This run uses the IHP SG13G2 PDK with a modified .lib file. The gates' delay, capacitance and power values were changed, so the results differ from those of the original IHP SG13G2. The other PDK files (.lef, .gds, wire RC) are unchanged.

--- src/rtl/dmem_arbiter.sv ---
// Round-robin arbiter that lets the CPU LSU and the debug/loader port share one
// single-port data memory, with a fixed-latency read-return tracker and contention stats.
module dmem_arbiter #(
  parameter int ADDR_W = 32,
  parameter int DATA_W = 32,
  parameter int RD_LAT = 1,
  parameter int CNT_W  = 16
) (
  input  logic                  i_clk,
  input  logic                  i_reset,

  input  logic                  i_m0_req,
  input  logic                  i_m0_we,
  input  logic [ADDR_W-1:0]     i_m0_addr,
  input  logic [DATA_W-1:0]     i_m0_wdata,
  input  logic [DATA_W/8-1:0]   i_m0_bmask,
  output logic                  o_m0_gnt,
  output logic                  o_m0_rvalid,
  output logic [DATA_W-1:0]     o_m0_rdata,

  input  logic                  i_m1_req,
  input  logic                  i_m1_we,
  input  logic [ADDR_W-1:0]     i_m1_addr,
  input  logic [DATA_W-1:0]     i_m1_wdata,
  input  logic [DATA_W/8-1:0]   i_m1_bmask,
  output logic                  o_m1_gnt,
  output logic                  o_m1_rvalid,
  output logic [DATA_W-1:0]     o_m1_rdata,

  output logic                  o_mem_en,
  output logic                  o_mem_we,
  output logic [ADDR_W-1:0]     o_mem_addr,
  output logic [DATA_W-1:0]     o_mem_wdata,
  output logic [DATA_W/8-1:0]   o_mem_bmask,
  input  logic [DATA_W-1:0]     i_mem_rdata,

  output logic                  o_cpu_stall,
  output logic [CNT_W-1:0]      o_conflict_cnt
);

  localparam int BM_W = DATA_W / 8;

  // lastGnt_q: 0 = master 0 granted last, 1 = master 1 granted last
  logic              lastGnt_q, lastGnt_d;
  logic [RD_LAT-1:0] pipeValid_q, pipeValid_d;
  logic [RD_LAT-1:0] pipeId_q, pipeId_d;
  logic [CNT_W-1:0]  conflictCnt_q, conflictCnt_d;

  logic m0Gnt;
  logic m1Gnt;
  logic memRead;
  logic exitValid;
  logic exitId;

  // Grants are suppressed while reset is asserted so nothing reaches memory.
  always_comb begin
    m0Gnt = 1'b0;
    m1Gnt = 1'b0;
    if (i_reset) begin
      if (i_m0_req && i_m1_req) begin
        if (lastGnt_q) begin
          m0Gnt = 1'b1;
        end else begin
          m1Gnt = 1'b1;
        end
      end else begin
        m0Gnt = i_m0_req;
        m1Gnt = i_m1_req;
      end
    end
  end

  always_comb begin
    o_mem_en    = 1'b0;
    o_mem_we    = 1'b0;
    o_mem_addr  = '0;
    o_mem_wdata = '0;
    o_mem_bmask = '0;
    if (m0Gnt) begin
      o_mem_en    = 1'b1;
      o_mem_we    = i_m0_we;
      o_mem_addr  = i_m0_addr;
      o_mem_wdata = i_m0_wdata;
      o_mem_bmask = i_m0_bmask;
    end else if (m1Gnt) begin
      o_mem_en    = 1'b1;
      o_mem_we    = i_m1_we;
      o_mem_addr  = i_m1_addr;
      o_mem_wdata = i_m1_wdata;
      o_mem_bmask = i_m1_bmask;
    end
  end

  assign memRead = (m0Gnt & ~i_m0_we) | (m1Gnt & ~i_m1_we);

  always_comb begin
    lastGnt_d = lastGnt_q;
    if (m0Gnt) begin
      lastGnt_d = 1'b0;
    end else if (m1Gnt) begin
      lastGnt_d = 1'b1;
    end

    // Stage 0 captures the read issued this cycle; the top stage lines up with i_mem_rdata.
    pipeValid_d    = '0;
    pipeId_d       = '0;
    pipeValid_d[0] = memRead;
    pipeId_d[0]    = m1Gnt;
    for (int i = 1; i < RD_LAT; i++) begin
      pipeValid_d[i] = pipeValid_q[i-1];
      pipeId_d[i]    = pipeId_q[i-1];
    end

    conflictCnt_d = conflictCnt_q;
    if (i_m0_req && i_m1_req && !(&conflictCnt_q)) begin
      conflictCnt_d = conflictCnt_q + CNT_W'(1);
    end
  end

  always_ff @(posedge i_clk or negedge i_reset) begin
    if (!i_reset) begin
      lastGnt_q     <= 1'b1;
      pipeValid_q   <= '0;
      pipeId_q      <= '0;
      conflictCnt_q <= '0;
    end else begin
      lastGnt_q     <= lastGnt_d;
      pipeValid_q   <= pipeValid_d;
      pipeId_q      <= pipeId_d;
      conflictCnt_q <= conflictCnt_d;
    end
  end

  assign exitValid = pipeValid_q[RD_LAT-1];
  assign exitId    = pipeId_q[RD_LAT-1];

  assign o_m0_gnt       = m0Gnt;
  assign o_m1_gnt       = m1Gnt;
  assign o_m0_rvalid    = exitValid & ~exitId;
  assign o_m1_rvalid    = exitValid & exitId;
  assign o_m0_rdata     = o_m0_rvalid ? i_mem_rdata : '0;
  assign o_m1_rdata     = o_m1_rvalid ? i_mem_rdata : '0;
  assign o_cpu_stall    = i_m0_req & ~m0Gnt;
  assign o_conflict_cnt = conflictCnt_q;

  logic unusedBm;
  assign unusedBm = (BM_W == 0);

endmodule

--- config.mk ---
export PLATFORM = ihp-sg13g2
export DESIGN_NAME = dmem_arbiter
export DESIGN_NICKNAME = d
export VERILOG_FILES = /design/src/rtl/dmem_arbiter.sv
export SDC_FILE = /design/constraint.sdc
export NUM_CORES = 1
export LEC_CHECK = 0
export BUFFER_PORTS_ARGS = -buffer_cell sg13g2_buf_2
export CAP_MARGIN = 20
export CORE_MARGIN = 20
export CORE_UTILIZATION = 36
export DETAILED_ROUTE_END_ITERATION = 10
export LIB_FILES = /design/modified/sg13g2_stdcell_typ_1p20V_25C.lib
export PLACE_DENSITY = 0.89
export SYNTH_ARGS = -nofsm -noshare
export SYNTH_HDL_FRONTEND = slang
export SYNTH_SLANG_ARGS = --single-unit
--- constraint.sdc ---
create_clock -name i_clk -period 2.2 [get_ports i_clk]
set_clock_uncertainty 0.1 [all_clocks]
set_input_delay 0.11 -clock i_clk [delete_from_list [all_inputs] [get_ports i_clk]]
set_output_delay 0.11 -clock i_clk [all_outputs]
set_load 0.005 [all_outputs]
--- ihp-sg13g2_excerpts/config.mk ---
# From ihp-sg13g2/config.mk (excerpt)
# A value set with ?= is a default, which the design's own settings replace.
export DONT_USE_CELLS += \
sg13g2_lgcp_1 \
sg13g2_sighold \
sg13g2_slgcp_1 \
sg13g2_dfrbp_2
export MIN_ROUTING_LAYER    ?= Metal2
export MAX_ROUTING_LAYER    ?= Metal5
--- ihp-sg13g2_excerpts/tech.lef ---
# From ihp-sg13g2/lef/sg13g2_tech.lef (excerpt)
LAYER Metal1
  TYPE ROUTING ;
  DIRECTION HORIZONTAL ;
  PITCH 0.42 ;
  WIDTH 0.16 ;
END Metal1
LAYER Metal2
  TYPE ROUTING ;
  DIRECTION VERTICAL ;
  PITCH 0.48 ;
  WIDTH 0.20 ;
END Metal2
LAYER Metal3
  TYPE ROUTING ;
  DIRECTION HORIZONTAL ;
  PITCH 0.42 ;
  WIDTH 0.20 ;
END Metal3
LAYER Metal4
  TYPE ROUTING ;
  DIRECTION VERTICAL ;
  PITCH 0.48 ;
  WIDTH 0.20 ;
END Metal4
LAYER Metal5
  TYPE ROUTING ;
  DIRECTION HORIZONTAL ;
  PITCH 0.42 ;
  WIDTH 0.20 ;
END Metal5
# From ihp-sg13g2/lef/sg13g2_stdcell.lef (excerpt)
SITE CoreSite
  CLASS CORE ;
  SIZE 0.48 BY 3.78 ;
END CoreSite
--- ihp-sg13g2_excerpts/setRC.tcl ---
# From ihp-sg13g2/setRC.tcl (excerpt)
# kohm/um and pF/um, for estimates until the routed wires are extracted.
set_layer_rc -layer Metal2 -resistance 2.53519E-03 -capacitance 1.69121E-04
set_layer_rc -layer Metal3 -resistance 1.54329E-03 -capacitance 1.82832E-04
set_layer_rc -layer Metal4 -resistance 6.31424E-04 -capacitance 1.66454E-04
set_layer_rc -layer Metal5 -resistance 6.84051E-04 -capacitance 8.57431E-05
set_wire_rc -signal -resistance 2.07259E-03 -capacitance 1.73072E-04
set_wire_rc -clock -resistance 2.48603E-03 -capacitance 1.44812E-04
--- ihp-sg13g2_excerpts/modified/cells.lib ---
/* Modified .lib (not the original IHP SG13G2 values) */
/* An excerpt, not the whole library; the values are the modified ones that the flow read. Cells:
   for some kinds of gate, the type with the most instances after synthesis of run 1. It also covers
   part of the worst setup path after layout of run 1. Delay tables are given for some arcs of that
   path, cut to the rows and columns near its slews and loads. Where several tables fit an arc's
   edges, the slowest sets its delay; tables that set no delay on this path are left out. The other
   tables are samples, cut to their first index points. Other cells, attributes and tables are
   omitted. */
/* /design/modified/sg13g2_stdcell_typ_1p20V_25C.lib (modified) */
library (sg13g2_stdcell_typ_1p20V_25C) {
  delay_model : table_lookup;
  capacitive_load_unit (1,pf);
  leakage_power_unit : "1pW";
  time_unit : "1ns";
  voltage_unit : "1V";
  nom_voltage : 1.2;
  power_lut_template (POWER_7x7ds1) {
    variable_1 : input_transition_time;
    variable_2 : total_output_net_capacitance;
  }
  lu_table_template (TIMING_DELAY_7x7ds1) {
    variable_1 : input_net_transition;
    variable_2 : total_output_net_capacitance;
  }
  power_lut_template (passive_POWER_7x1ds1) {
    variable_1 : input_transition_time;
  }
  cell (sg13g2_a22oi_1) {
    area : 10.8486;
    cell_leakage_power : 115.258;
    pin (Y) {
      direction : "output";
      function : "!((A1*A2)+(B1*B2))";
      timing () {
        related_pin : "B1";
        timing_sense : negative_unate;
        timing_type : combinational;
        when : "(A1 * !A2)";
        cell_fall (TIMING_DELAY_7x7ds1) {
          index_1 ("0.0966, 0.174, 0.3294");
          index_2 ("0.001, 0.0234, 0.039");
          values ( \
            "0.0605187, 0.157891, 0.218028", \
            "0.0750971, 0.187261, 0.250205", \
            "0.0948163, 0.235388, 0.306087" \
          );
        }
      }
      internal_power () {
        related_pin : "B2";
        rise_power (POWER_7x7ds1) {
          index_1 ("0.0186, 0.0966, 0.174");
          index_2 ("0.001, 0.0234");
          values ( \
            "0.00354938, 0.00388454", \
            "0.00318616, 0.00357439", \
            "0.00325804, 0.00354777" \
          );
        }
      }
    }
    pin (A1) {
      direction : "input";
      capacitance : 0.0030105;
    }
    pin (A2) {
      direction : "input";
      capacitance : 0.00300282;
    }
    pin (B1) {
      direction : "input";
      capacitance : 0.00294673;
    }
    pin (B2) {
      direction : "input";
      capacitance : 0.00292493;
    }
  }
  cell (sg13g2_and2_1) {
    area : 9.072;
    cell_leakage_power : 222.928;
    pin (X) {
      direction : "output";
      function : "(A*B)";
      timing () {
        related_pin : "A";
        timing_sense : positive_unate;
        timing_type : combinational;
        cell_rise (TIMING_DELAY_7x7ds1) {
          index_1 ("0.0186, 0.0966");
          index_2 ("0.001, 0.0234, 0.039");
          values ( \
            "0.0808829, 0.1648, 0.218118", \
            "0.120154, 0.205259, 0.258484" \
          );
        }
      }
      internal_power () {
        related_pin : "B";
        rise_power (POWER_7x7ds1) {
          index_1 ("0.0186, 0.0966");
          index_2 ("0.001, 0.0234, 0.039");
          values ( \
            "0.01184, 0.0124498, 0.0124533", \
            "0.0114664, 0.0120123, 0.0121583" \
          );
        }
      }
    }
    pin (A) {
      direction : "input";
      capacitance : 0.00175437;
    }
    pin (B) {
      direction : "input";
      capacitance : 0.00174992;
    }
  }
  cell (sg13g2_buf_1) {
    area : 7.2576;
    cell_leakage_power : 162.166;
    pin (X) {
      direction : "output";
      function : "A";
      timing () {
        related_pin : "A";
        timing_sense : positive_unate;
        timing_type : combinational;
        cell_rise (TIMING_DELAY_7x7ds1) {
          index_1 ("0.0186, 0.0966, 0.174, 0.3294");
          index_2 ("0.0234, 0.039");
          values ( \
            "0.114162, 0.157302", \
            "0.147736, 0.190946", \
            "0.169071, 0.2122", \
            "0.200677, 0.243724" \
          );
        }
      }
    }
    pin (A) {
      direction : "input";
      capacitance : 0.00158437;
    }
  }
  cell (sg13g2_buf_2) {
    area : 9.072;
    pin (X) {
      direction : "output";
      function : "A";
      timing () {
        related_pin : "A";
        timing_sense : positive_unate;
        timing_type : combinational;
        cell_rise (TIMING_DELAY_7x7ds1) {
          index_1 ("0.0186, 0.0966, 0.174, 0.3294");
          index_2 ("0.001, 0.0468");
          values ( \
            "0.0555076, 0.12494", \
            "0.0925733, 0.163076", \
            "0.116556, 0.188525", \
            "0.151264, 0.22742" \
          );
        }
      }
    }
    pin (A) {
      direction : "input";
      capacitance : 0.00183348;
    }
  }
  cell (sg13g2_dfrbpq_1) {
    area : 48.9888;
    cell_leakage_power : 602.409;
    pin (Q) {
      direction : "output";
      function : "IQ";
      timing () {
        related_pin : "CLK";
        timing_sense : non_unate;
        timing_type : rising_edge;
        cell_fall (TIMING_DELAY_7x7ds1) {
          index_1 ("0.0186, 0.0966");
          index_2 ("0.001, 0.0234");
          values ( \
            "0.191313, 0.259306", \
            "0.237949, 0.306098" \
          );
        }
      }
    }
    pin (CLK) {
      direction : "input";
      capacitance : 0.00204956;
      internal_power () {
        rise_power (passive_POWER_7x1ds1) {
          index_1 ("0.0186, 0.0966");
          values ( \
            "0.0114887, 0.0110869" \
          );
        }
      }
    }
    pin (D) {
      direction : "input";
      capacitance : 0.00105052;
    }
    pin (RESET_B) {
      direction : "input";
      capacitance : 0.00376413;
    }
    ff (IQ,IQN) {
      clear : "RESET_B'";
      clocked_on : "CLK";
      next_state : "D";
    }
  }
  cell (sg13g2_inv_1) {
    area : 5.4432;
    cell_leakage_power : 98.285;
    pin (Y) {
      direction : "output";
      function : "!(A)";
      timing () {
        related_pin : "A";
        timing_sense : negative_unate;
        timing_type : combinational;
        cell_rise (TIMING_DELAY_7x7ds1) {
          index_1 ("0.0186, 0.0966");
          index_2 ("0.001, 0.0234, 0.039");
          values ( \
            "0.0199478, 0.08235, 0.124293", \
            "0.0386384, 0.123558, 0.167172" \
          );
        }
      }
    }
    pin (A) {
      direction : "input";
      capacitance : 0.00246601;
    }
  }
  cell (sg13g2_mux2_1) {
    area : 18.144;
    cell_leakage_power : 364.582;
    pin (X) {
      direction : "output";
      function : "(!S*A0)+(S*A1)";
      timing () {
        related_pin : "A0";
        timing_sense : positive_unate;
        timing_type : combinational;
        cell_rise (TIMING_DELAY_7x7ds1) {
          index_1 ("0.0186, 0.0966");
          index_2 ("0.001, 0.0234");
          values ( \
            "0.0800954, 0.151691", \
            "0.1161, 0.188033" \
          );
        }
      }
    }
    pin (A0) {
      direction : "input";
      capacitance : 0.00197419;
    }
    pin (A1) {
      direction : "input";
      capacitance : 0.00204807;
    }
    pin (S) {
      direction : "input";
      capacitance : 0.00358572;
    }
  }
  cell (sg13g2_nand2_1) {
    area : 7.2576;
    cell_leakage_power : 113.744;
    pin (Y) {
      direction : "output";
      function : "!(A*B)";
      timing () {
        related_pin : "A";
        timing_sense : negative_unate;
        timing_type : combinational;
        cell_rise (TIMING_DELAY_7x7ds1) {
          index_1 ("0.0186, 0.0966, 0.174");
          index_2 ("0.001, 0.0234, 0.039");
          values ( \
            "0.0224908, 0.0859917, 0.128795", \
            "0.0432685, 0.128218, 0.172548", \
            "0.0536375, 0.161675, 0.2113" \
          );
        }
      }
    }
    pin (A) {
      direction : "input";
      capacitance : 0.00236646;
    }
    pin (B) {
      direction : "input";
      capacitance : 0.00244206;
    }
  }
  cell (sg13g2_nor2b_1) {
    area : 9.072;
    cell_leakage_power : 178.453;
    pin (Y) {
      direction : "output";
      function : "!(A+!B_N)";
      timing () {
        related_pin : "A";
        timing_sense : negative_unate;
        timing_type : combinational;
        cell_rise (TIMING_DELAY_7x7ds1) {
          index_1 ("0.0186, 0.0966, 0.174");
          index_2 ("0.001, 0.0234");
          values ( \
            "0.0279044, 0.13279", \
            "0.0460207, 0.160654", \
            "0.0557869, 0.187074" \
          );
        }
      }
    }
    pin (A) {
      direction : "input";
      capacitance : 0.00198797;
    }
    pin (B_N) {
      direction : "input";
      capacitance : 0.00154083;
    }
  }
  cell (sg13g2_o21ai_1) {
    area : 9.072;
    cell_leakage_power : 121.574;
    pin (Y) {
      direction : "output";
      function : "!((A1+A2)*B1)";
      timing () {
        related_pin : "A1";
        timing_sense : negative_unate;
        timing_type : combinational;
        cell_rise (TIMING_DELAY_7x7ds1) {
          index_1 ("0.0186, 0.0966, 0.174");
          index_2 ("0.001, 0.0234");
          values ( \
            "0.0668415, 0.223627", \
            "0.0953483, 0.256032", \
            "0.113884, 0.283765" \
          );
        }
      }
    }
    pin (A1) {
      direction : "input";
      capacitance : 0.00330412;
    }
    pin (A2) {
      direction : "input";
      capacitance : 0.00327379;
    }
    pin (B1) {
      direction : "input";
      capacitance : 0.00314544;
    }
  }
  cell (sg13g2_or2_1) {
    area : 9.072;
    cell_leakage_power : 193.024;
    pin (X) {
      direction : "output";
      function : "(A+B)";
      timing () {
        related_pin : "A";
        timing_sense : positive_unate;
        timing_type : combinational;
        cell_rise (TIMING_DELAY_7x7ds1) {
          index_1 ("0.0186, 0.0966");
          index_2 ("0.001, 0.0234, 0.039");
          values ( \
            "0.05073, 0.110107, 0.149197", \
            "0.0841774, 0.144025, 0.183163" \
          );
        }
      }
    }
    pin (A) {
      direction : "input";
      capacitance : 0.00244406;
    }
    pin (B) {
      direction : "input";
      capacitance : 0.00227415;
    }
  }
  cell (sg13g2_xor2_1) {
    area : 14.5152;
    cell_leakage_power : 146.005;
    pin (X) {
      direction : "output";
      function : "(A^B)";
      timing () {
        related_pin : "A";
        timing_sense : non_unate;
        timing_type : combinational;
        cell_rise (TIMING_DELAY_7x7ds1) {
          index_1 ("0.0186, 0.0966");
          index_2 ("0.001, 0.0234");
          values ( \
            "0.0510918, 0.16588", \
            "0.0759855, 0.194677" \
          );
        }
      }
    }
    pin (A) {
      direction : "input";
      capacitance : 0.0042515;
    }
    pin (B) {
      direction : "input";
      capacitance : 0.00380035;
    }
  }
}
The following results are with the modified .lib, not the original.
* After elaboration in Yosys (flattened, before gate mapping)
Index checks and enable logic that the tools add are counted.
** Storage, ports and cells
- Register bits after elaboration :: 19
- Input bits :: 174
- Logic and storage cells :: 40
** Cells by class
- Multiplexer cells :: 20
- Reductions and logical operators :: 5
- Add/sub/neg operators :: 1
- Bitwise gates (word level) :: 10
** Operators by type and width (number)
- $mux W32 :: 6
- $add A16 B1 Y16 const B :: 1
- $reduce_and A16 Y1 :: 1
- $mux W1 :: 12
- $mux W4 :: 2
- $and A1 B1 Y1 :: 5
- $not A1 Y1 :: 4
- $logic_and A1 B1 Y1 :: 2
- $reduce_bool A2 Y1 :: 1
- $logic_not A1 Y1 :: 1
- $or A1 B1 Y1 :: 1

* Logic depth before layout (Yosys ltp)
Gate-level depths: netlist of run 1.
- Word-level depth :: 5
- Gate-level depth with buffers :: 6
- Gate-level depth less buffers :: 4

* Worst setup path after synthesis of run 1
No wires, ideal clock.
- Path type :: reg2reg
- Start point :: reg conflictCnt_q[1], in the netlist o_conflict_cnt[1]
- End point :: reg conflictCnt_q[13], in the netlist o_conflict_cnt[13]
- Cell stages (with the launch flop) :: 5
- Clock period less this slack :: 1.126 ns
- Slack :: 1.074 ns
- Arrival time :: 0.874 ns
- Path buffers :: 0
- Cells stage by stage :: dfrbpq_1 > nand4_1 > nor3_2 > and3_1 > mux2_1
** On the way
- Cells in the longest elaborated chain, start to end :: 3
- Elaborated cells between the ends (all ways) :: 4
- Those cells by class :: add/sub: 1; reduce/logical: 3
** RTL lines
- from (decl) :: line 47 : logic [CNT_W-1:0] conflictCnt_q, conflictCnt_d;
- from (signal assigned) :: line 130 : conflictCnt_q <= conflictCnt_d;
- branches (longest 3 deep; another with $add A16 B1 Y16)
Several ways; the timed one is not identified.
A chain may end at the register's enable or synchronous reset.

* Final worst setup path of run 1
- Start point :: reg lastGnt_q
- End point :: out o_mem_addr[3]
** On the way
- Cells in the longest elaborated chain, start to end :: 5
- Elaborated cells between the ends (all ways) :: 8
- Those cells by class :: mux: 8
** RTL lines
- from (decl) :: line 44 : logic lastGnt_q, lastGnt_d;
- from (signal assigned) :: line 127 : lastGnt_q <= lastGnt_d;
- $mux W1 :: line 61 : if (lastGnt_q) begin
- $mux W1 :: line 60 : if (i_m0_req && i_m1_req) begin
- $mux W1 :: line 59 : if (i_reset) begin
- $mux W32 :: line 85 : end else if (m1Gnt) begin
- $mux W32 * :: line 79 : if (m0Gnt) begin
- to (decl) :: line 32 : output logic [ADDR_W-1:0] o_mem_addr,
Mark *: on every way between the ends. The rest lies on a longest branch, timed or not.

* Cells and area after synthesis of run 1, for the excerpt's cell types
** Cells by type
- inv_1 :: number 78, total area 424.6 µm²
- a22oi_1 :: number 69, total area 748.6 µm²
- and2_1 :: number 67, total area 607.8 µm²
- buf_1 :: number 25, total area 181.4 µm²
- dfrbpq_1 :: number 19, total area 930.8 µm²
- nand2_1 :: number 11, total area 79.8 µm²
- mux2_1 :: number 5, total area 90.7 µm²
- o21ai_1 :: number 5, total area 45.4 µm²
- xor2_1 :: number 4, total area 58.1 µm²
- nor2b_1 :: number 4, total area 36.3 µm²
- or2_1 :: number 1, total area 9.1 µm²
- types not in the excerpt (11) :: number 35, total area 364.7 µm²
- all cells :: number 323, total area 3577.2 µm²

* Worst setup path after layout of run 1, arc by arc
Extracted parasitics: loads include the wires, and delays are computed at the effective capacitance, not at the whole load.
** Start of the path
- Path type :: reg2out
- Launch clock arrival :: 0.1722 ns
** Arc by arc
- dfrbpq_1 :: arc CLK to Q, edge in and out rise to fall, input wire delay 0.0000 ns, input transition 0.0335 ns, fanout 4, load 0.0144 pF, arc delay 0.2409 ns, arrival at the output 0.4132 ns
- a21oi_1 :: arc A1 to Y, edge in and out fall to rise, input wire delay 0.0001 ns, input transition 0.0650 ns, fanout 7, load 0.0310 pF, arc delay 0.2246 ns, arrival at the output 0.6379 ns
- buf_2 :: arc A to X, edge in and out rise to rise, input wire delay 0.0003 ns, input transition 0.2556 ns, fanout 5, load 0.0198 pF, arc delay 0.1650 ns, arrival at the output 0.8032 ns
- buf_1 :: arc A to X, edge in and out rise to rise, input wire delay 0.0005 ns, input transition 0.0570 ns, fanout 8, load 0.0364 pF, arc delay 0.1663 ns, arrival at the output 0.9699 ns
- buf_1 :: arc A to X, edge in and out rise to rise, input wire delay 0.0003 ns, input transition 0.1520 ns, fanout 7, load 0.0296 pF, arc delay 0.1800 ns, arrival at the output 1.1502 ns
- a22oi_1 :: arc B1 to Y, edge in and out rise to fall, input wire delay 0.0005 ns, input transition 0.1259 ns, fanout 1, load 0.0050 pF, arc delay 0.0846 ns, arrival at the output 1.2353 ns
- inv_1 :: arc A to Y, edge in and out fall to rise, input wire delay 0.0000 ns, input transition 0.0608 ns, fanout 1, load 0.0051 pF, arc delay 0.0436 ns, arrival at the output 1.2789 ns
- buf_2 :: arc A to X, edge in and out rise to rise, input wire delay 0.0000 ns, input transition 0.0346 ns, fanout 1, load 0.0099 pF, arc delay 0.0766 ns, arrival at the output 1.3556 ns
** At the end point
- Arrival time :: 1.3557 ns
- Data required time :: 1.9900 ns
- Slack :: 0.6343 ns

The following results are with the modified .lib, not the original.
==> metrics, run 1 <==
Worst Path Max Fanout=8; die width=140 um; Least-Margin Pin Slew=256 ps; final setup vio count=0; final worst-path cycle share=0.712; status=finished clean; clk sinks=19; max_slew headroom=0.898; DIE AREA=19500 um2; Max-Cap Viols=0; tap cell count=0; Core Rows=25; WL Metal3=10000 um; initial detailed-routing violation count=289; Metal4 wire length=1090 um; fin crit period=1570 ps; max-fanout violation count=0; CTS H-Tree Depth=2; WS Path Type=register to primary output; WL final=20300 um; I/O pins=329; RSZ-0062 raised after global routing=false; FMAX=639 MHz; first-pass GRT wire length=27600 um; Hold Fails Final Rpt=0; Synth Flop Type=dfrbpq_1; Worst R2R Start=o_conflict_cnt[1]; Yosys warnings=1; critical path arrival=1360 ps; post-cts resize count=0; RD Place Congestion=0.722; CP Launch Type=register; DRC=0; WL/cell=30.3 um; Area contributors post-synth=dfrbpq_1, a22oi_1, and2_1; share of layout cells above drive strength 1=0.501; half-perimeter wire length after detailed placement=18400 um; P_leak=304 nW; leading area contributor after synthesis=dfrbpq_1; sequential area share after synthesis=0.260; CTS tree=done; fin nets=843; TritonRoute pass-1 iters=4; vias post-DR=3560; clk buf depth=2; Synth Cell Area=3580 um2; root buffer cell=buf_4; Die Y=140 um; gr usage total=0.133; # hold bufs at CTS=0; wire length on Metal2=9160 um; Final Max Tran Viols=0; post-synthesis register bit count=19; largest net degree at the start of global routing=9; synth-to-layout area growth=87.6%; crit end category=primary output; Port-buffer cells=328; diode count=0; required time of the critical path=1990 ps; via count of the first global-routing pass=3295; clk slew on worst S/H paths=30 ps; setup slack, reg-to-reg=900 ps; Hold WS=10.6 ps; worst setup path end=o_mem_addr[3]; ANT nets after route=0; Post-Syn Nets=497; GRT Residual Overflow=0; Netlist cell types=22; core area=9390 um2; Post-CTS Setup Inserts=0; reg2reg path depth=4; Post-Synthesis Cells=323; setup_tns=0 ps; antenna violations before repair=0; Synth top area share=0.260; Pwr per Cell Area=211 nW/um2; most frequent cell after synthesis=inv_1; reg2reg end=o_conflict_cnt[13]; HP Class=primary input to register; Via density=5.33; Mean Syn Cell Area=11.1 um2; Critical Path Start=lastGnt_q; Max IR drop VDD=0.00792 V; top post-synthesis cells by count=inv_1, a22oi_1, and2_1; clock latency on the worst-skew pair=170 ps; Inserted Clock Buffers=5; initial core utilization=0.381
-- worst max-delay path, cell delays in order, from the launching register on --
cell,delay [ps]
dfrbpq_1,240
a21oi_1,220
buf_2,170
buf_1,170
buf_1,180
a22oi_1,80
inv_1,40
buf_2,80
-- power by group --
part           internal (mW)  switching, mW
Combinational          0.390          0.204
Sequential             0.579         0.0450
Clock                  0.135         0.0605
-- kinds of logic (layout without fill, tap and decap cells) --
logic type,after synthesis,after routing,synth area share
flops,19,19,0.260
xor+xnor,7,7,0.0284
buf+inv,103,448,0.169
mux,5,5,0.0254
simple gates,110,110,0.281
compound gates,79,79,0.236
-- layout make-up --
class | instances | area (um2)
Timing Repair Buffer | 364 | 3240
Sequential cell | 19 | 931
Clock buffer | 5 | 72.6
Multi-Input combinational cell | 201 | 2040
Inverter | 78 | 425
Clock inverter | 1 | 5.44
Fill cell | 482 | 2670
-- layer usage --
| layer | track usage | part of all wire |
|---|---|---|
| Metal5 | 0 | 0 |
| Metal4 | 0.00695 | 0.054 |
| Metal3 | 0.226 | 0.49 |
| Metal2 | 0.311 | 0.45 |
-- stage by stage --
| stage | instances | cell area, um2 | util | power (mW) | setup WS, ps |
|---|---|---|---|---|---|
| finish | 668 | 6720 | 0.715 | 1.41 | 634 |
| global route | 668 | 6720 | 0.715 | 1.47 | 491 |
| CTS | 668 | 6720 | 0.715 | 1.42 | 629 |
| detailed placement | 662 | 6640 | 0.707 | 1.22 | 769 |
| global placement | 662 | 6640 | 0.707 | 1.20 | 835 |
| floorplan | 323 | 3580 | - | 0.800 | 1070 |
-- flip-flops by register name (all words and copies together), names as in the netlist --
signal and count:
exitValid 1, o_conflict_cnt 16, exitId 1, lastGnt_q 1
-- layout by cell type, fill, tap and decap left out, types with 4 or more instances in the layout --
cell type | Yosys | layout
a21oi_1 | 4 | 4
a22oi_1 | 69 | 69
and2_1 | 67 | 67
buf_1 | 25 | 35
buf_2 | 0 | 329
buf_4 | 0 | 5
dfrbpq_1 | 19 | 19
inv_1 | 78 | 79
mux2_1 | 5 | 5
nand2_1 | 11 | 11
nand4_1 | 7 | 7
nor2_1 | 4 | 4
nor2b_1 | 4 | 4
nor3_1 | 4 | 4
o21ai_1 | 5 | 5
xor2_1 | 4 | 4
-- worst min path at each step --
| stage | startpoint | to | slack [ps] | cells past startpoint |
|---|---|---|---|---|
| after CTS | i_m1_we | exitValid | 20 | 2 |
| after floorplan | i_m1_we | exitValid | 100 | 1 |
| after detailed placement | i_m1_we | exitValid | 210 | 2 |
| after global placement | i_m1_we | exitValid | 210 | 2 |
| final | i_m1_we | exitValid | 10 | 2 |
| after global routing | i_m1_we | exitValid | 30 | 2 |
Note: power is estimated with default switching activity, not from simulation.
==> run 2, diff against run 1 <==
--- a/config.mk
+++ b/config.mk
@@ -5,13 +5,14 @@
 export SDC_FILE = /design/constraint.sdc
 export NUM_CORES = 1
 export LEC_CHECK = 0
+export ABC_AREA = 1
 export BUFFER_PORTS_ARGS = -buffer_cell sg13g2_buf_2
 export CAP_MARGIN = 20
 export CORE_MARGIN = 20
-export CORE_UTILIZATION = 36
+export CORE_UTILIZATION = 35
 export DETAILED_ROUTE_END_ITERATION = 10
 export LIB_FILES = /design/modified/sg13g2_stdcell_typ_1p20V_25C.lib
-export PLACE_DENSITY = 0.89
+export PLACE_DENSITY = 0.83
 export SYNTH_ARGS = -nofsm -noshare
 export SYNTH_HDL_FRONTEND = slang
 export SYNTH_SLANG_ARGS = --single-unit
==> constraint.sdc (replaced) <==
create_clock -name i_clk -period 1.64 [get_ports i_clk]
set_clock_uncertainty 0.1 [all_clocks]
set_input_delay 0.082 -clock i_clk [delete_from_list [all_inputs] [get_ports i_clk]]
set_output_delay 0.082 -clock i_clk [all_outputs]
set_load 0.005 [all_outputs]
The following results are with the modified .lib, not the original.
==> run 2 against run 1 <==
Net effect: core utilization is 5.1 points lower; synthesized cell count is 21% higher; critical path depth is 3 higher; via count is 11% higher; critical path type is now register to register; highest routed layer is now Metal5.
==> metrics, run 2 <==
Area contributors post-synth=dfrbpq_1, a22oi_1, inv_1; share of layout cells above drive strength 1=0.481; most frequent cell after synthesis=inv_1; WL/cell=28.9 um; Final Max Tran Viols=0; CTS tree=done; Netlist cell types=20; Max IR drop VDD=0.00364 V; RD Place Congestion=0.769; fin crit period=1440 ps; critical path arrival=1380 ps; Yosys warnings=1; leading area contributor after synthesis=dfrbpq_1; final worst-path cycle share=0.880; DIE AREA=21400 um2; TritonRoute pass-1 iters=4; clock latency on the worst-skew pair=180 ps; Hold Fails Final Rpt=0; initial core utilization=0.366; synth-to-layout area growth=81.6%; CTS H-Tree Depth=2; reg2reg end=o_conflict_cnt[1]; Core Rows=27; setup_tns=0 ps; antenna violations before repair=0; Worst Path Max Fanout=5; Die Y=146 um; die width=146 um; clk slew on worst S/H paths=30 ps; HP Class=primary input to register; Synth Cell Area=3940 um2; I/O pins=329; DRC=0; FMAX=693 MHz; top post-synthesis cells by count=inv_1, nor2_1, a22oi_1; post-cts resize count=0; # hold bufs at CTS=0; fin nets=927; Mean Syn Cell Area=10.1 um2; max-fanout violation count=0; initial detailed-routing violation count=307; Port-buffer cells=328; RSZ-0062 raised after global routing=false; gr usage total=0.134; Fillers=577; Hold Path Stages=4; Pwr per Cell Area=327 nW/um2; GRT Residual Overflow=0; Inserted Clock Buffers=5; Synth Flop Type=dfrbpq_1; max_slew headroom=0.899; Post-Synthesis Cells=391; Max-Cap Viols=0; root buffer cell=buf_4; most common cell after layout, fill and taps aside=buf_2; hold path start=i_m1_we; first-pass GRT wire length=30700 um; setup slack, reg-to-reg=200 ps; required time of the critical path=1580 ps; vias post-DR=3960; ANT nets after route=0; Post-CTS Setup Inserts=0; Least-Margin Pin Slew=252 ps; Via density=5.27; via count of the first global-routing pass=3740; Post-Syn Nets=565; max reg flops=16; final setup vio count=0; diode count=0; largest net degree at the start of global routing=9; Synth top area share=0.236; P_leak=387 nW; core area=10800 um2; clk sinks=19; CP Launch Type=register; Final Util=0.664; clk buf depth=2; Worst Hold Path EP=exitValid; crit end category=register; post-synthesis register bit count=19; tap cell count=0; WS Path Type=register to register; WL final=21800 um; most frequent cells in the layout=buf_2, inv_1, nor2_1, a22oi_1, buf_1; sequential area share after synthesis=0.236; reg2reg path depth=10; half-perimeter wire length after detailed placement=19800 um; status=finished clean; Worst R2R Start=o_conflict_cnt[0]
run 2: power by group:
part	internal (mW)	switching, mW
clock network	0.181	0.0868
logic	0.713	0.404
registers	0.851	0.104
total	1.75	0.595
run 2: kinds of logic (layout without fill, tap and decap cells):
kind of cell / count (synthesis) / count (layout) / synth area share
AOI/OAI and AO/OA: 77 / 77 / 0.210
xor gates and xnor gates: 8 / 8 / 0.0295
buffers and inverters: 148 / 509 / 0.226
DFF: 19 / 19 / 0.236
and+or+nand+nor: 139 / 139 / 0.299
run 2: critical path, cell delays in order, from the launching register on:
cell	delay, ps
dfrbpq_1	280
nand2_2	90
nor4_2	90
nand3_1	110
nor4_2	90
nand3_1	150
nor4_2	130
nor2_2	70
buf_1	110
nor2_2	50
nor2_2	30
run 2: worst max-delay path by stage:
stage                      start                 end  depth (start not counted)
4_1_cts        o_conflict_cnt[0]   o_conflict_cnt[1]                         10
2_1_floorplan  o_conflict_cnt[0]   o_conflict_cnt[0]                         10
5_1_grt        o_conflict_cnt[0]   o_conflict_cnt[1]                         10
6_report       o_conflict_cnt[0]   o_conflict_cnt[1]                         10
3_3_place_gp   o_conflict_cnt[0]  o_conflict_cnt[10]                         10
3_5_place_dp   o_conflict_cnt[0]   o_conflict_cnt[1]                         10
run 2: layout make-up:
type / instances / area [um2] / share of cell area
Sequential cell: 19 / 931 / 0.130
Clock buffer: 5 / 72.6 / 0.0101
Inverter: 123 / 675 / 0.0942
Clock inverter: 1 / 5.44 / 0.000760
Multi-Input combinational cell: 224 / 2120 / 0.296
Timing Repair Buffer: 380 / 3350 / 0.468
run 2: metrics by stage:
| stage | setup WS, ps | power [mW] | instance area, um2 | hold slack, ps | std cells |
|---|---|---|---|---|---|
| floorplan | 185 | 1.40 | 3940 | 102 | 391 |
| global placement | 288 | 2.04 | 7080 | 198 | 746 |
| detailed placement | 195 | 2.08 | 7080 | 204 | 746 |
| CTS | 181 | 2.36 | 7160 | 17.2 | 752 |
| global route | 15.6 | 2.47 | 7160 | 27.0 | 752 |
| finish | 196 | 2.34 | 7160 | 18.5 | 752 |
run 2: layer usage:
| layer | share of wire | track usage | vias up | wire (um) |
|---|---|---|---|---|
| Metal1 | - | - | 1950 | - |
| Metal5 | 0.0034 | 0.00166 | - | 74 |
| Metal2 | 0.44 | 0.313 | 1791 | 9540 |
| Metal3 | 0.48 | 0.218 | 215 | 10400 |
| Metal4 | 0.079 | 0.0166 | 4 | 1710 |
==> run 3, diff against run 2 <==
--- a/config.mk
+++ b/config.mk
@@ -11,6 +11,7 @@
 export CORE_MARGIN = 20
 export CORE_UTILIZATION = 35
 export DETAILED_ROUTE_END_ITERATION = 10
+export HOLD_SLACK_MARGIN = 0.06
 export LIB_FILES = /design/modified/sg13g2_stdcell_typ_1p20V_25C.lib
 export PLACE_DENSITY = 0.83
 export SYNTH_ARGS = -nofsm -noshare
The following results are with the modified .lib, not the original.
==> run 3 against run 2 <==
Net effect: sequential power about the same; global-route usage up 0.061 points; critical path type is now primary input to register; worst hold slack better by 51 ps; first-iteration DRC count grew 0.33%; critical endpoint is now exitValid; core utilization up 0.51 points; largest power group unchanged.
==> metrics, run 3 (synthesis results as in run 2) <==
status=finished clean; clk slew on worst S/H paths=30 ps; Max-Cap Viols=0; final worst-path cycle share=0.925; clk sinks=19; max-fanout violation count=0; die width=146 um; placed cells=746; required time of the critical path=1580 ps; Max IR drop VDD=0.00364 V; Hold WS=69.0 ps; ANT nets after route=0; Metal4 wire length=1600 um; Core Rows=27; DIE AREA=21400 um2; RSZ-0062 raised after global routing=false; most frequent cells in the layout=buf_2, inv_1, nor2_1, a22oi_1, buf_1; Least-Margin Pin Slew=186 ps; WL final=21900 um; Finished Layout Cells=755; WL/cell=29.0 um; fin nets=930; final setup vio count=0; I/O pins=329; max reg flops=16; via count of the first global-routing pass=3762; CTS tree=done; TritonRoute pass-1 iters=4; root buffer cell=buf_4; Final Util=0.670; Inserted Clock Buffers=5; wire length on Metal2=9710 um; gr usage total=0.135; core area=10800 um2; most common cell after layout, fill and taps aside=buf_2; DRC=0; Final Max Tran Viols=0; HP Class=primary input to register; diode count=0; GRT Residual Overflow=0; CTS H-Tree Depth=2; setup_tns=0 ps; WS Path Type=primary input to register; tap cell count=0; first-pass GRT wire length=30900 um; RD Place Congestion=0.769; WL Metal3=10500 um; share of layout cells above drive strength 1=0.481; DP Worst Slack=195 ps; initial core utilization=0.366; vias post-DR=3973; Design Power=2.35 mW; clock latency on the worst-skew pair=180 ps; clk buf depth=2; Pwr per Cell Area=326 nW/um2; initial detailed-routing violation count=308; half-perimeter wire length after detailed placement=19800 um; Worst Path Max Fanout=8; synth-to-layout area growth=83.0%; antenna violations before repair=0; largest net degree at the start of global routing=9; Die Y=146 um; Port-buffer cells=328; fin crit period=1520 ps; PnR worst setup slack=122 ps; Post-CTS Setup Inserts=0; fin area=7220 um2; Via density=5.26; CP Launch Type=primary input; max_slew headroom=0.926; crit end category=register; dpl cell area=7080 um2; FMAX=659 MHz; critical path arrival=1450 ps; P_leak=383 nW; Hold Fails Final Rpt=0
==> run 3: worst paths after layout <==
path	startpoint	to	slack [ps]	cells after the start
worst max-delay path	i_m1_req	exitValid	120	9
worst min-delay path	i_m0_req	o_conflict_cnt[13]	70	4
worst max register to register	o_conflict_cnt[0]	o_conflict_cnt[1]	190	10
worst min register to register	o_conflict_cnt[4]	o_conflict_cnt[4]	250	2
max in group asynchronous	i_reset	o_conflict_cnt[0]	990	3
min in group asynchronous	i_reset	o_conflict_cnt[8]	180	2
==> run 3: power by group <==
part	internal, mW	switching, mW
Sequential	0.851	0.104
Combinational	0.720	0.407
Clock	0.181	0.0877
==> run 3: cell type report <==
class,instances,area [um2]
Clock buffer,5,72.6
Clock inverter,1,5.44
Fill cell,576,3560
Inverter,123,675
Multi-Input combinational cell,224,2130
Sequential cell,19,931
Timing Repair Buffer,383,3400
==> run 3: worst max-delay path: stages <==
cell           delay [ps]
dlygate4sd3_1         350
buf_2                  80
nand2_1                80
a21oi_2               140
buf_1                 160
buf_1                 110
a22oi_1                40
dlygate4sd3_1         380
inv_1                  30
==> run 3: what timing repair did <==
item | CTS | global route
endpoints found under the setup margin | 0 | 27
endpoints found under the hold margin | 2 | 0
hold buffers | 3 | 0
resized for setup | 0 | 1
==> run 3: layer usage <==
metal / GRT usage / up-vias / share of wire
Metal1: - / 1959 / -
Metal2: 0.314 / 1791 / 0.44
Metal3: 0.219 / 217 / 0.48
Metal4: 0.0166 / 6 / 0.073
Metal5: 0.00166 / - / 0.0051
